### src/rtl/bcd_disp_pkg.sv
// Shared constants for the BCD result display: segment glyphs and scan geometry.
// Segment codes are {g,f,e,d,c,b,a}, active-low.
package bcd_disp_pkg;

    localparam int IDX_W      = 2;
    localparam int NUM_DIGITS = 4;

    localparam logic [6:0] SEG_0     = 7'h40;
    localparam logic [6:0] SEG_1     = 7'h79;
    localparam logic [6:0] SEG_2     = 7'h24;
    localparam logic [6:0] SEG_3     = 7'h30;
    localparam logic [6:0] SEG_4     = 7'h19;
    localparam logic [6:0] SEG_5     = 7'h12;
    localparam logic [6:0] SEG_6     = 7'h02;
    localparam logic [6:0] SEG_7     = 7'h78;
    localparam logic [6:0] SEG_8     = 7'h00;
    localparam logic [6:0] SEG_9     = 7'h10;
    localparam logic [6:0] SEG_E     = 7'h06;
    localparam logic [6:0] SEG_BLANK = 7'h7F;

    // Scan position to displayed quantity.
    typedef enum logic [IDX_W-1:0] {
        DIG_SUM  = 2'd0,
        DIG_COUT = 2'd1,
        DIG_B    = 2'd2,
        DIG_A    = 2'd3
    } digit_sel_t;

endpackage

### src/rtl/bcd_seg_decoder.sv
// Combinational BCD digit to active-low 7-segment decoder.
// Non-BCD codes (10..15) render as 'E'; blank overrides everything.
module bcd_seg_decoder
    import bcd_disp_pkg::*;
(
    input  logic [3:0] digit,
    input  logic       blank,
    output logic [6:0] seg
);

    always_comb begin
        seg = SEG_E;
        if (blank) begin
            seg = SEG_BLANK;
        end else begin
            case (digit)
                4'd0:    seg = SEG_0;
                4'd1:    seg = SEG_1;
                4'd2:    seg = SEG_2;
                4'd3:    seg = SEG_3;
                4'd4:    seg = SEG_4;
                4'd5:    seg = SEG_5;
                4'd6:    seg = SEG_6;
                4'd7:    seg = SEG_7;
                4'd8:    seg = SEG_8;
                4'd9:    seg = SEG_9;
                default: seg = SEG_E;
            endcase
        end
    end

endmodule

### src/rtl/bcd_result_display.sv
// Captures BCD adder operands/result and scans them onto a 4-digit multiplexed
// active-low 7-segment display; all outputs are registered.
module bcd_result_display
    import bcd_disp_pkg::*;
#(
    parameter int SCAN_DIV = 100000,
    parameter bit BLANK_LZ = 1'b1
) (
    input  logic                  clk,
    input  logic                  rst,
    input  logic                  load_i,
    input  logic [3:0]            a_i,
    input  logic [3:0]            b_i,
    input  logic [3:0]            sum_i,
    input  logic                  cout_i,
    output logic [6:0]            seg_o,
    output logic                  dp_o,
    output logic [NUM_DIGITS-1:0] an_o,
    output logic                  err_o
);

    localparam int DIV_W = (SCAN_DIV > 1) ? $clog2(SCAN_DIV) : 1;
    localparam logic [DIV_W-1:0] DIV_LAST = DIV_W'(SCAN_DIV - 1);

    logic [DIV_W-1:0]      div_cnt;
    logic [IDX_W-1:0]      idx;
    logic [3:0]            a_cap;
    logic [3:0]            b_cap;
    logic [3:0]            sum_cap;
    logic                  cout_cap;

    digit_sel_t            sel;
    logic [3:0]            digit;
    logic                  blank;
    logic [6:0]            seg_next;
    logic [NUM_DIGITS-1:0] an_next;
    logic                  dp_next;

    // Prescaler and scan index; independent of capture activity.
    always_ff @(posedge clk or posedge rst) begin
        if (rst) begin
            div_cnt <= '0;
            idx     <= '0;
        end else if (div_cnt == DIV_LAST) begin
            div_cnt <= '0;
            idx     <= idx + 1'b1;
        end else begin
            div_cnt <= div_cnt + 1'b1;
        end
    end

    always_ff @(posedge clk or posedge rst) begin
        if (rst) begin
            a_cap    <= '0;
            b_cap    <= '0;
            sum_cap  <= '0;
            cout_cap <= 1'b0;
            err_o    <= 1'b0;
        end else if (load_i) begin
            a_cap    <= a_i;
            b_cap    <= b_i;
            sum_cap  <= sum_i;
            cout_cap <= cout_i;
            err_o    <= (a_i > 4'd9) | (b_i > 4'd9) | (sum_i > 4'd9);
        end
    end

    always_comb begin
        sel     = digit_sel_t'(idx);
        digit   = 4'd0;
        blank   = 1'b0;
        dp_next = 1'b1;
        case (sel)
            DIG_SUM:  digit = sum_cap;
            DIG_COUT: begin
                digit = {3'b000, cout_cap};
                blank = BLANK_LZ && !cout_cap;
            end
            DIG_B: begin
                digit   = b_cap;
                dp_next = 1'b0;
            end
            DIG_A:    digit = a_cap;
            default:  digit = 4'd0;
        endcase
        an_next = ~(NUM_DIGITS'(1) << idx);
    end

    bcd_seg_decoder u_dec (
        .digit (digit),
        .blank (blank),
        .seg   (seg_next)
    );

    // Output stage: one cycle behind idx and the capture registers.
    always_ff @(posedge clk or posedge rst) begin
        if (rst) begin
            an_o  <= '1;
            seg_o <= SEG_BLANK;
            dp_o  <= 1'b1;
        end else begin
            an_o  <= an_next;
            seg_o <= seg_next;
            dp_o  <= dp_next;
        end
    end

endmodule

### config.mk
export PLATFORM = asap7
export DESIGN_NAME = bcd_result_display
export DESIGN_NICKNAME = d
export VERILOG_FILES = /design/src/rtl/bcd_disp_pkg.sv /design/src/rtl/bcd_seg_decoder.sv /design/src/rtl/bcd_result_display.sv
export SDC_FILE = /design/constraint.sdc
export NUM_CORES = 1
export LEC_CHECK = 0
export ABC_CLOCK_PERIOD_IN_PS = 330
export BUFFER_PORTS_ARGS = -buffer_cell BUFx2_ASAP7_75t_R
export CAP_MARGIN = 40
export CORE_ASPECT_RATIO = 1.25
export CORE_MARGIN = 1
export CORE_UTILIZATION = 25
export CORNER = BC
export CTS_CLUSTER_DIAMETER = 50
export CTS_CLUSTER_SIZE = 12
export DETAILED_ROUTE_END_ITERATION = 16
export GPL_TIMING_DRIVEN = 0
export PLACE_DENSITY_LB_ADDON = 0.2
export SYNTH_ARGS = -nofsm -noshare
export SYNTH_HDL_FRONTEND = slang
export SYNTH_SLANG_ARGS = --single-unit
export TNS_END_PERCENT = 1
### constraint.sdc
# times in ps, capacitances in fF
create_clock -name clk -period 330 [get_ports clk]
set_input_delay 16.5 -clock clk [delete_from_list [all_inputs] [get_ports clk]]
set_output_delay 16.5 -clock clk [all_outputs]
set_load 0.5 [all_outputs]
# Word-level counts from Yosys, hierarchy flattened
# Memories as Yosys holds them, arrays and structs flattened.
# Cells that the tools add are included.
dict set report op_classes {
  n_addsub 2
  shift 1
  magnitude_cmp 3
  n_bitwise 3
  n_eq_ne 4
  n_reduce_logical 2
  n_mux 5
}
# cell count
set ops {}
lappend ops {{17-bit by 1-bit adder with 17-bit output (second input constant)} 1}
lappend ops {{17-bit == test (second input constant)} 1}
lappend ops {{17-bit 2-to-1 mux} 1}
lappend ops {{4-bit case mux with 4 select lines} 1}
lappend ops {{4-bit > comparator (second input constant)} 3}
lappend ops {{7-bit 2-to-1 mux} 1}
lappend ops {{2-bit == test (second input constant)} 2}
lappend ops {{4-bit inverter} 1}
lappend ops {{1-bit by 2-bit << shifter with 4-bit output (first input constant)} 1}
lappend ops {{2-bit by 1-bit adder with 2-bit output (second input constant)} 1}
lappend ops {{2-bit by 1-bit == test with 1-bit output (second input constant)} 1}
lappend ops {{2-bit zero test} 1}
lappend ops {{1-bit 2-to-1 mux} 2}
lappend ops {{1-bit bitwise OR} 2}
lappend ops {{1-bit zero test} 1}
dict set report totals {
  romBits 112
  regBits 45
  in_bits 16
  output_inout_bits 13
  n_memories 1
}
# name words word_bits rd rd_clocked_by_memory_dff write_ports line
set mem_list {}
lappend mem_list {{(no name shown)} 16 7 1 0 0 bcd_seg_decoder.sv:16} ;# case (digit)

# Depth between registers and ports, before layout
# Gate-level depths: netlist (run 1).
# An unclocked memory read counts as a cell.
dict set report depth {
  depth_word 4
  depth_mapped 7
  mapped_depth_nobuf 5
}

# Hierarchy
# A second synthesis (run 1) with hierarchy kept.
dict set report unflattened {
  cells_unflattened 210
  hier_area_um2 32.091
}
# module instances cells_per_inst area_per_inst_um2
set modules_own_cells {}
lappend modules_own_cells {bcd_result_display 1 182 29.306}
lappend modules_own_cells {bcd_seg_decoder 1 28 2.785}

# Least setup slack after synthesis (run 1)
# Ideal clock, no wire load.
dict set report synth_path {
  kind {register to register}
  from {register div_cnt[0]}
  to {register div_cnt[15]}
  path_buffers 0
  path_stages_with_launch 6
  synth_period_minus_slack_ps 220.5
  slack_ps 109.5
  arrival_time_ps 205.8
  setup_time_ps 14.7
  t_required_ps 315.3
  path_cell_list {DFFASRHQNx1 > OR4x1 > OR5x1 > OR4x1 > XOR2x2 > AND2x2}
}
dict set report synth_via {
  elab_chain_cells 2
  word_cells_on_any_way 3
  cone_classes {add/sub: 1; eq/ne: 1; mux: 1}
}
# item line
set synth_rtl {}
lappend synth_rtl {{from (decl)} bcd_result_display.sv:25} ;# logic [DIV_W-1:0] div_cnt;
lappend synth_rtl {{from (signal assigned)} bcd_result_display.sv:48} ;# div_cnt <= div_cnt + 1'b1;
lappend synth_rtl {{17-bit by 1-bit adder with 17-bit output / 17-bit == test (equally long branches)} {bcd_result_display.sv:48, bcd_result_display.sv:44}}
lappend synth_rtl {{17-bit 2-to-1 mux *} bcd_result_display.sv:44} ;# end else if (div_cnt == DIV_LAST) begin
# Every way passes the cells marked *; elsewhere a longest branch is shown, timed or not.
# A chain may end at the register's enable or synchronous reset.

# Worst setup path in the final report (run 1)
# Ends and elaborated chain as after synthesis.

==> results of run 1 <==
## synthesized netlist by cell type, drive strengths merged
library cell | instances | area share [%]
OR5 | 1 | 0.37
TIEHI | 1 | 0.14
OR2 | 5 | 1.4
AND3 | 3 | 0.83
DFFASRHQN | 44 | 53
NAND2 | 20 | 5.5
NAND3 | 2 | 1.0
OAI21 | 6 | 2.2
AOI21 | 1 | 0.37
INV | 22 | 3.0
OA211 | 2 | 0.74
AO221 | 2 | 0.92
XOR2 | 7 | 3.5
XNOR2 | 5 | 2.5
OR3 | 7 | 1.9
AOI211 | 3 | 1.7
AND2 | 14 | 3.9
OR4 | 7 | 2.3
OAI22 | 2 | 0.92
AND4 | 1 | 0.32
OA22 | 2 | 0.92
AO21 | 8 | 2.3
BUF | 7 | 1.6
AO33 | 1 | 0.46
AO211 | 3 | 2.2
MAJ | 1 | 0.41
OA21 | 17 | 5.5
NOR2 | 2 | 0.55
## path summary, 6_finish.rpt
path / endpoint / start / slack, ps / cells after the start
setup / recovery: div_cnt[15] / div_cnt[0] / 94 / 5
hold / removal: div_cnt[12] / rst / 9 / 4
setup reg to reg: div_cnt[15] / div_cnt[0] / 94 / 5
hold reg to reg: div_cnt[0] / div_cnt[0] / 41 / 0
max in group asynchronous: seg_o[3] / rst / 261 / 5
min in group clk: a_cap[0] / a_i[0] / 9 / 4
## power groups by stage
stage | Sequential (uW) | Clock [uW] | Combinational (uW)
6_report | 161 | 121 | 67.2
5_1_grt | 161 | 130 | 71.3
4_1_cts | 161 | 125 | 67.7
3_5_place_dp | 165 | 0 | 60.0
3_3_place_gp | 166 | 0 | 57.1
2_1_floorplan | 165 | 0 | 44.5
## cell type report
class / instances / area, um2
sequential: 44 / 16.7
clock buffer: 8 / 0.831
fill: 629 / 82.9
tie: 44 / 1.92
inverter: 22 / 0.962
buffer: 7 / 0.510
multi-input combinational: 122 / 13.5
tap: 92 / 2.68
timing repair buffer: 60 / 4.75
## routing by layer
| metal | wire length (um) | track usage, % | vias up |
|---|---|---|---|
| M6 | 0 | 0 | 0 |
| M7 | 0 | 0 | - |
| M2 | 228 | 8.87 | 1138 |
| M1 | - | - | 831 |
| M3 | 265 | 8.23 | 50 |
| M5 | 18 | 1.66 | 0 |
| M4 | 28 | 1.48 | 11 |
## stage by stage
step | instance area, um2 | hold slack, ps | std cells
after global routing | 41.9 | 7.08 | 399
final | 41.9 | 9.08 | 399
after detailed placement | 38.8 | 30.0 | 361
after CTS | 41.9 | 7.48 | 399
after global placement | 38.3 | 32.6 | 359
after floorplan | 33.6 | 20.9 | 239
## cells in the final DEF (no fill, tap or decap), types with 5 or more instances in the layout
| cell type | count |
|---|---|
| OA21x2 | 17 |
| XOR2x2 | 7 |
| DFFASRHQNx1 | 44 |
| BUFx2 | 67 |
| AND2x2 | 14 |
| OR3x1 | 7 |
| OR4x1 | 7 |
| BUFx4 | 5 |
| OR2x2 | 5 |
| AO21x1 | 7 |
| OAI21x1 | 6 |
| NAND2x1 | 20 |
| TIEHIx1 | 44 |
| INVx1 | 22 |
| XNOR2x2 | 5 |
## registers in the layout (all words and copies together), names as in the netlist
register	flops
div_cnt	17
an_o	4
seg_o	7
idx	2
sum_cap	4
cout_cap	1
a_cap	4
err_o	1
b_cap	4
## kinds of logic after synthesis
logic type / Yosys count / synth area share [%]
compound gates: 47 / 18.1
buf+inv: 29 / 4.64
simple gates: 62 / 18.0
fa+ha+maj: 1 / 0.414
other cells: 1 / 0.138
xor+xnor: 12 / 6.07
flops: 44 / 52.6
## critical path, cell delays in order, from the launching register on
cell and delay (ps):
DFFASRHQNx1 56, OR4x1 39, OR5x1 47, OR4x1 38, XOR2x2 28, AND2x2 14
==> metrics.md, run 1 <==
| Metric | Value |
|---|---|
| Fin. Hold Viols | 0 |
| Maximum VDD drop | 2500 uV |
| CTS resizes | 0 |
| Clk network pwr share | 34.6% |
| Pre-CTS setup slack | 96.0 ps |
| Grt ovf | 0 |
| Status | complete, no violations |
| Max FO, Critical Path | 5 |
| CTS tree | done |
| Final Max Slew Viols | 0 |
| Slew @ Worst Pin | 64.8 ps |
| Clock Skews | 2.11 ps |
| Tmin final | 236 ps |
| Synthesized area | 31.7 um2 |
| Post-synth cell types | 29 |
| Worst Hold Class | primary input to asynchronous set/reset pin |
| Number of port buffers | 28 |
| Num rows | 46 |
| Reg clk slew, reported paths | 18 ps |
| Detail Route Antenna Nets | 0 |
| Wire per inst | 1.35 um |
| Setup WS post-layout | 93.7 ps |
| Vias/cell | 5.09 |
| Die area | 176 um2 |
| CP required | 360 ps |
| Max Cap Viol | 0 |
| Arr. time, crit path | 266 ps |
| Die H | 14.6 um |
| Sw Ratio | 28.9% |
| Hold_buf cts | 30 |
| Relative slew margins | 79.7% |
| Sink Count | 44 |
| Total CTS buffers | 5 |
| Fraction of layout cells with a size suffix above 1 | 43.3% |
| Nets@finish | 322 |
| Worst-Skew Late Latency | 42 ps |
| Setup Fix Bufs, Post-CTS | 0 |
| RSZ-0062 raised after global routing | no |
| Chip width | 12.1 um |
| Int Power | 248 uW |
| Core ar. | 125 um2 |
| Initial DRT Pass Iterations | 3 |
| CTS max path bufs | 2 |
| Sequential fraction of the synthesis area | 52.6% |
| Final setup TNS | 0 ps |
| IO Pins | 29 |
| Yosys reg bits | 44 |
| CP endpoint kind | flop |
| Initial Util | 25.4% |
| DRT Wirelength | 540 um |
| Largest net degree at the start of global routing | 22 |
| Post-layout util | 33.6% |
| Antenna diode count | 0 |
| GPL Wtd Cong | 0.512 |
| H-tree depth | 2 |
| Critical Path Source Type | flop |
| Critical path type | flop to flop |
| Layout area overhead | 32.0% |
| GRT Total Usage | 4.13% |
| Tcrit/Tclk final | 71.6% |
| Drt drc | 0 |
| Pwr Density | 8330 nW/um2 |
| Root Buffer | BUFx4 |
| Via count | 2030 |
| Avg Inst Size Synth | 0.162 um2 |
| Vias in the first global route | 2094 |
| DR iter-0 viols | 45 |
| Synthesized instance count | 196 |
| Power Total | 349 uW |
| Global-route wire length before repair | 959 um |
| Flop pwr share | 46.1% |
| Peak Freq | 4230 MHz |
| Final setup vio count | 0 |
| Combinational share of power | 19.3% |
| Switching Power | 101 uW |
| HPWL Detailed | 405 um |
| Yosys warns | 1 |
| Leakage | 0.0197 uW |
(Power assumes the default switching activity.)
==> run 2, diff against run 1 <==
--- a/config.mk
+++ b/config.mk
@@ -5,7 +5,7 @@
 export SDC_FILE = /design/constraint.sdc
 export NUM_CORES = 1
 export LEC_CHECK = 0
-export ABC_CLOCK_PERIOD_IN_PS = 330
+export ABC_CLOCK_PERIOD_IN_PS = 240
 export BUFFER_PORTS_ARGS = -buffer_cell BUFx2_ASAP7_75t_R
 export CAP_MARGIN = 40
 export CORE_ASPECT_RATIO = 1.25
==> constraint.sdc (replaced) <==
# times in ps, capacitances in fF
create_clock -name clk -period 240 [get_ports clk]
set_input_delay 12 -clock clk [delete_from_list [all_inputs] [get_ports clk]]
set_output_delay 12 -clock clk [all_outputs]
set_load 0.5 [all_outputs]
==> metrics.md, run 2 (synthesis results as in run 1) <==
| Metric | Value |
|---|---|
| Status | complete, no violations |
| Initial Util | 25.4% (unchanged) |
| Antenna diode count | 0 (unchanged) |
| Crit path max-delay family | simple AND/OR/NAND/NOR gates |
| Vias in the first global route | 2094 (unchanged) |
| Commonest non-fill, non-tap cell in the layout | BUFx2 |
| Reg with most FFs | div_cnt |
| RSZ-0062 raised after global routing | no |
| Max Cap Viol | 0 (unchanged) |
| Via count | 2061 (+1.5%) |
| HPWL Detailed | 405 um (unchanged) |
| Arr. time, crit path | 264 ps (-2 ps) |
| Initial DRT Pass Iterations | 3 (unchanged) |
| Die area | 176 um2 (unchanged) |
| Number of port buffers | 28 (unchanged) |
| Reg clk slew, reported paths | 18 ps (about the same) |
| Global-route wire length before repair | 959 um (unchanged) |
| Largest net degree at the start of global routing | 22 (unchanged) |
| Slew @ Worst Pin | 64.8 ps (unchanged) |
| Pwr Density | 11400 nW/um2 (+36%) |
| CP required | 269 ps (-90 ps) |
| Detail Route Antenna Nets | 0 (unchanged) |
| Drt drc | 0 (unchanged) |
| Die H | 14.6 um (unchanged) |
| Core ar. | 125 um2 (unchanged) |
| Final setup TNS | 0 ps (unchanged) |
| Sink Count | 44 (unchanged) |
| Grt peak-use layer | M2 |
| Maximum VDD drop | 3440 uV (+37%) |
| Most common cell on crit path | OR4x1 |
| Hold Slack | 4.58 ps (-4.50 ps) |
| Final Max Slew Viols | 0 (unchanged) |
| Fraction of layout cells with a size suffix above 1 | 44.1% (+0.73 points) |
| Nets@finish | 326 (+1.2%) |
| Max FO, Critical Path | 5 (unchanged) |
| GR Util M2 | 8.87% (unchanged) |
| Grt ovf | 0 (unchanged) |
| Root Buffer | BUFx4 |
| CTS max path bufs | 2 (unchanged) |
| Worst-Skew Late Latency | 42 ps (about the same) |
| Setup WS post-layout | 5.84 ps (-87.9 ps) |
| Wire per inst | 1.35 um (-0.44%) |
| Relative slew margins | 79.7% (unchanged) |
| DR iter-0 viols | 46 (+2.2%) |
| GPL Wtd Cong | 0.512 (unchanged) |
| Leakage | 0.0202 uW (+2.7%) |
| Post-layout util | 33.8% (+0.28 points) |
| Global routing usage on M4 | 1.48% (unchanged) |
| Tcrit/Tclk final | 97.6% (+26 points) |
| CTS resizes | 0 (unchanged) |
| Number of flip-flops in the largest register | 17 (unchanged) |
| Final setup vio count | 0 (unchanged) |
| Largest regs | div_cnt x17, seg_o x7 |
| IO Pins | 29 (unchanged) |
| CTS tree | done |
| Tmin final | 234 ps (-2.11 ps) |
| Critical path type | flop to flop |
| Total CTS buffers | 5 (unchanged) |
| M3 usage | 8.23% (unchanged) |
| CP endpoint kind | flop |
| DRT Wirelength | 543 um (+0.56%) |
| Worst Hold Class | primary input to asynchronous set/reset pin |
| Slowest CP cell | DFFASRHQNx1 |
| Num rows | 46 (unchanged) |
| Layout area overhead | 33.1% |
| Vias/cell | 5.11 (+0.52%) |
| Most frequent cells in the layout | BUFx2, DFFASRHQNx1, TIEHIx1 |
| GRT Total Usage | 4.13% (unchanged) |
| Worst Path Buf+Inv | 0 (unchanged) |
| H-tree depth | 2 (unchanged) |
| Filler cell count | 630 (+0.16%) |
| Ordered list of cells on the worst path | OR4x1, OR5x1, OR4x1, XOR2x2, AND2x2 |
| Fin. Hold Viols | 0 (unchanged) |
| Chip width | 12.1 um (unchanged) |
| Critical Path Source Type | flop |
| Crit path largest cell delay | 54 ps (-2 ps) |
| Clock Skews | 2.27 ps (+0.160 ps) |
| Pre-CTS setup slack | 5.98 ps (-90.0 ps) |
| Peak Freq | 4270 MHz (+0.90%) |
run 2: cell types whose count changed in the layout (fill, tap and decap cells not counted):
cell	before	now
BUFx3	0	4
run 2: worst min-delay path, stage by stage:
cell and delay, ps:
BUFx2 10, BUFx2 12, BUFx2 12, INVx1 25
run 2: path summary, 6_finish.rpt:
path | startpoint | to | slack (ps) | depth (start not counted)
worst max-delay path | div_cnt[0] | div_cnt[15] | 6 | 5
worst min-delay path | rst | div_cnt[12] | 5 | 4
worst max register to register | div_cnt[0] | div_cnt[15] | 6 | 5
worst min register to register | div_cnt[0] | div_cnt[0] | 40 | 0
max in group asynchronous | rst | seg_o[3] | 176 | 5
min in group clk | a_i[0] | a_cap[0] | 5 | 4
run 2: repair_timing:
item                                    CTS  global route
endpoints found under the setup margin    0             1
setup buffers                             0             4
hold buffers                             30             0
hold endpoints to repair                 19             0
run 2: where the power goes:
group / switching, uW / internal [uW]
combinational: 42.9 / 49.5
sequential: 8.82 / 212
clock: 87.0 / 79.4
total: 139 / 341
run 2: layout make-up:
class / instances / area (um2) / area share [%]
Buffer: 7 / 0.510 / 1.21
Clock buffer: 8 / 0.831 / 1.97
Inverter: 22 / 0.962 / 2.28
Multi-Input combinational cell: 122 / 13.5 / 32.0
Sequential cell: 44 / 16.7 / 39.5
Tap cell: 92 / 2.68 / 6.36
Tie cell: 44 / 1.92 / 4.56
Timing Repair Buffer: 64 / 5.10 / 12.1
run 2: per-stage QoR:
stage / instances / cell area [um2] / power (uW)
2_1_floorplan: 239 / 33.6 / 287
3_3_place_gp: 359 / 38.3 / 306
3_5_place_dp: 361 / 38.8 / 310
4_1_cts: 399 / 41.9 / 486
5_1_grt: 403 / 42.2 / 498
6_report: 403 / 42.2 / 480
run 2: per-layer routing:
layer,wire (um),share of wire [%]
M2,228,42
M3,267,49
M4,28,5.2
M5,18,3.3
M6,0,0
M7,0,0
==> run 3, diff against run 2 <==
--- a/config.mk
+++ b/config.mk
@@ -5,7 +5,7 @@
 export SDC_FILE = /design/constraint.sdc
 export NUM_CORES = 1
 export LEC_CHECK = 0
-export ABC_CLOCK_PERIOD_IN_PS = 240
+export ABC_CLOCK_PERIOD_IN_PS = 216
 export BUFFER_PORTS_ARGS = -buffer_cell BUFx2_ASAP7_75t_R
 export CAP_MARGIN = 40
 export CORE_ASPECT_RATIO = 1.25
==> constraint.sdc (replaced) <==
# times in ps, capacitances in fF
create_clock -name clk -period 216 [get_ports clk]
set_input_delay 10.8 -clock clk [delete_from_list [all_inputs] [get_ports clk]]
set_output_delay 10.8 -clock clk [all_outputs]
set_load 0.5 [all_outputs]
==> metrics.md, run 3 (synthesis results as in run 1) <==
| Metric | Value |
|---|---|
| Root Buffer | BUFx4 |
| Arr. time, crit path | 241 ps (-23 ps) |
| Initial DRT Pass Iterations | 3 (unchanged) |
| Most frequent cells in the layout | BUFx2, DFFASRHQNx1, TIEHIx1 |
| Initial Util | 25.4% (unchanged) |
| Chip width | 12.1 um (unchanged) |
| Num rows | 46 (unchanged) |
| CTS max path bufs | 2 (unchanged) |
| Die H | 14.6 um (unchanged) |
| CP endpoint kind | flop |
| Grt ovf | 0 (unchanged) |
| Drt drc | 0 (unchanged) |
| Critical Path Source Type | flop |
| Leakage | 0.0201 uW (-0.57%) |
| Fraction of layout cells with a size suffix above 1 | 44.3% (+0.29 points) |
| Nets@finish | 324 (-0.61%) |
| HPWL Detailed | 413 um (+2.0%) |
| Worst Path Buf+Inv | 0 (unchanged) |
| Global-route wire length before repair | 943 um (-1.7%) |
| Die area | 176 um2 (unchanged) |
| Slew @ Worst Pin | 117 ps (+52.5 ps) |
| Tmin final | 210 ps (-23.8 ps) |
| Reg clk slew, reported paths | 19 ps (about the same) |
| Fin. Hold Viols | 0 (unchanged) |
| Filler cell count | 616 (-2.2%) |
| Worst Hold Class | primary input to flop |
| Final Max Slew Viols | 0 (unchanged) |
| GRT Total Usage | 4.11% (-0.021 points) |
| CP Depth | 5 (unchanged) |
| Final setup TNS | 0 ps (unchanged) |
| Total CTS buffers | 5 (unchanged) |
| Core ar. | 125 um2 (unchanged) |
| Cell depth of the worst flop-to-flop path | 5 (unchanged) |
| H-tree depth | 2 (unchanged) |
| DRT Wirelength | 558 um (+2.8%) |
| Sink Count | 44 (unchanged) |
| IO Pins | 29 (unchanged) |
| Post-layout util | 33.7% (-0.14 points) |
| Number of port buffers | 28 (unchanged) |
| Wire per inst | 1.39 um (+3.3%) |
| DR iter-0 viols | 21 (-54%) |
| CTS tree | done |
| Status | complete, no violations |
| Crit path max-delay family | simple AND/OR/NAND/NOR gates |
| Crit path largest cell delay | 51 ps (-3 ps) |
| Max Cap Viol | 0 (unchanged) |
| Antenna diode count | 0 (unchanged) |
| Via count | 2081 (+0.97%) |
| Worst-Skew Late Latency | 43 ps (about the same) |
| Worst Hold Depth | 4 |
| Relative slew margins | 63.3% (-16 points) |
| Pwr Density | 12700 nW/um2 (+12%) |
| Clock Skews | 2.72 ps (+0.449 ps) |
| Commonest non-fill, non-tap cell in the layout | BUFx2 |
| Tcrit/Tclk final | 97.4% (-0.18 points) |
| Vias/cell | 5.19 (+1.5%) |
| Maximum VDD drop | 4600 uV (+34%) |
| Ordered list of cells on the worst path | OR4x1, OR5x1, OR4x1, XOR2x2, AND2x2 |
| Final setup vio count | 0 (unchanged) |
| Max FO, Critical Path | 4 (-1) |
| Detail Route Antenna Nets | 0 (unchanged) |
| Most common cell on crit path | OR4x1 |
| Number of flip-flops in the largest register | 17 (unchanged) |
| Slowest CP cell | DFFASRHQNx1 |
| Largest regs | div_cnt x17, seg_o x7 |
| Critical path type | flop to flop |
| Layout area overhead | 32.5% |
| Peak Freq | 4750 MHz (+11%) |
| Largest net degree at the start of global routing | 21 (-4.5%) |
| Vias in the first global route | 1993 (-4.8%) |
| CP required | 246 ps (-23 ps) |
| GPL Wtd Cong | 0.497 (-2.8%) |
| RSZ-0062 raised after global routing | yes |
| Reg with most FFs | div_cnt |
## run 3: layout make-up
cell class / instances / area, um2 / share of cell area, %
inverters: 22 / 0.962 / 2.29
clock inverters: 1 / 0.0875 / 0.208
tie cells: 44 / 1.92 / 4.58
plain buffers: 7 / 0.525 / 1.25
repair buffers: 62 / 4.83 / 11.5
flip-flops and latches: 44 / 16.7 / 39.7
well taps: 92 / 2.68 / 6.38
clock buffers: 7 / 0.758 / 1.80
multi-input cells: 122 / 13.6 / 32.3
## run 3: stage by stage
step                      instances  instance area, um2  setup WS (ps)  hold slack [ps]  total power [uW]
after global routing            401                42.0        -0.0799             3.16               553
after CTS                       401                41.9           2.51             2.91               542
final                           401                42.0           5.65             4.36               533
after detailed placement        361                38.7          -16.1             27.0               343
after floorplan                 239                33.6          -3.87             15.2               319
after global placement          359                38.3          -15.5             26.9               340
## run 3: final timing paths
path                                  from     endpoint  slack [ps]
worst max-delay path            div_cnt[2]  div_cnt[15]           6
worst min-delay path                b_i[2]     b_cap[2]           4
worst max register to register  div_cnt[2]  div_cnt[15]           6
worst min register to register  sum_cap[1]   sum_cap[1]          46
max in group asynchronous              rst     seg_o[0]         144
min in group asynchronous              rst       idx[1]           6
## run 3: where the power goes
group | internal [uW] | switching (uW)
clock | 85.2 | 101
sequential | 236 | 9.58
combinational | 54.0 | 47.9
total | 375 | 158
## run 3: repair_timing
item,in CTS,in global routing
hold buffers,29,0
resized for setup,0,3
pin swaps,1,1
setup buffers,3,0
setup endpoints to repair,2,4
endpoints found under the hold margin,24,0
## run 3: tightest hold or removal path, stage by stage
cell and delay (ps):
BUFx2 10, BUFx2 13, BUFx2 12, OA21x2 15
## run 3: metal layers
metal,vias to the layer above,global-route usage [%],wire length [um]
M7,-,0,0
M6,0,0,0
M5,0,1.66,16
M4,14,1.30,33
M3,64,8.02,270
M2,1168,9.17,237
M1,835,-,-
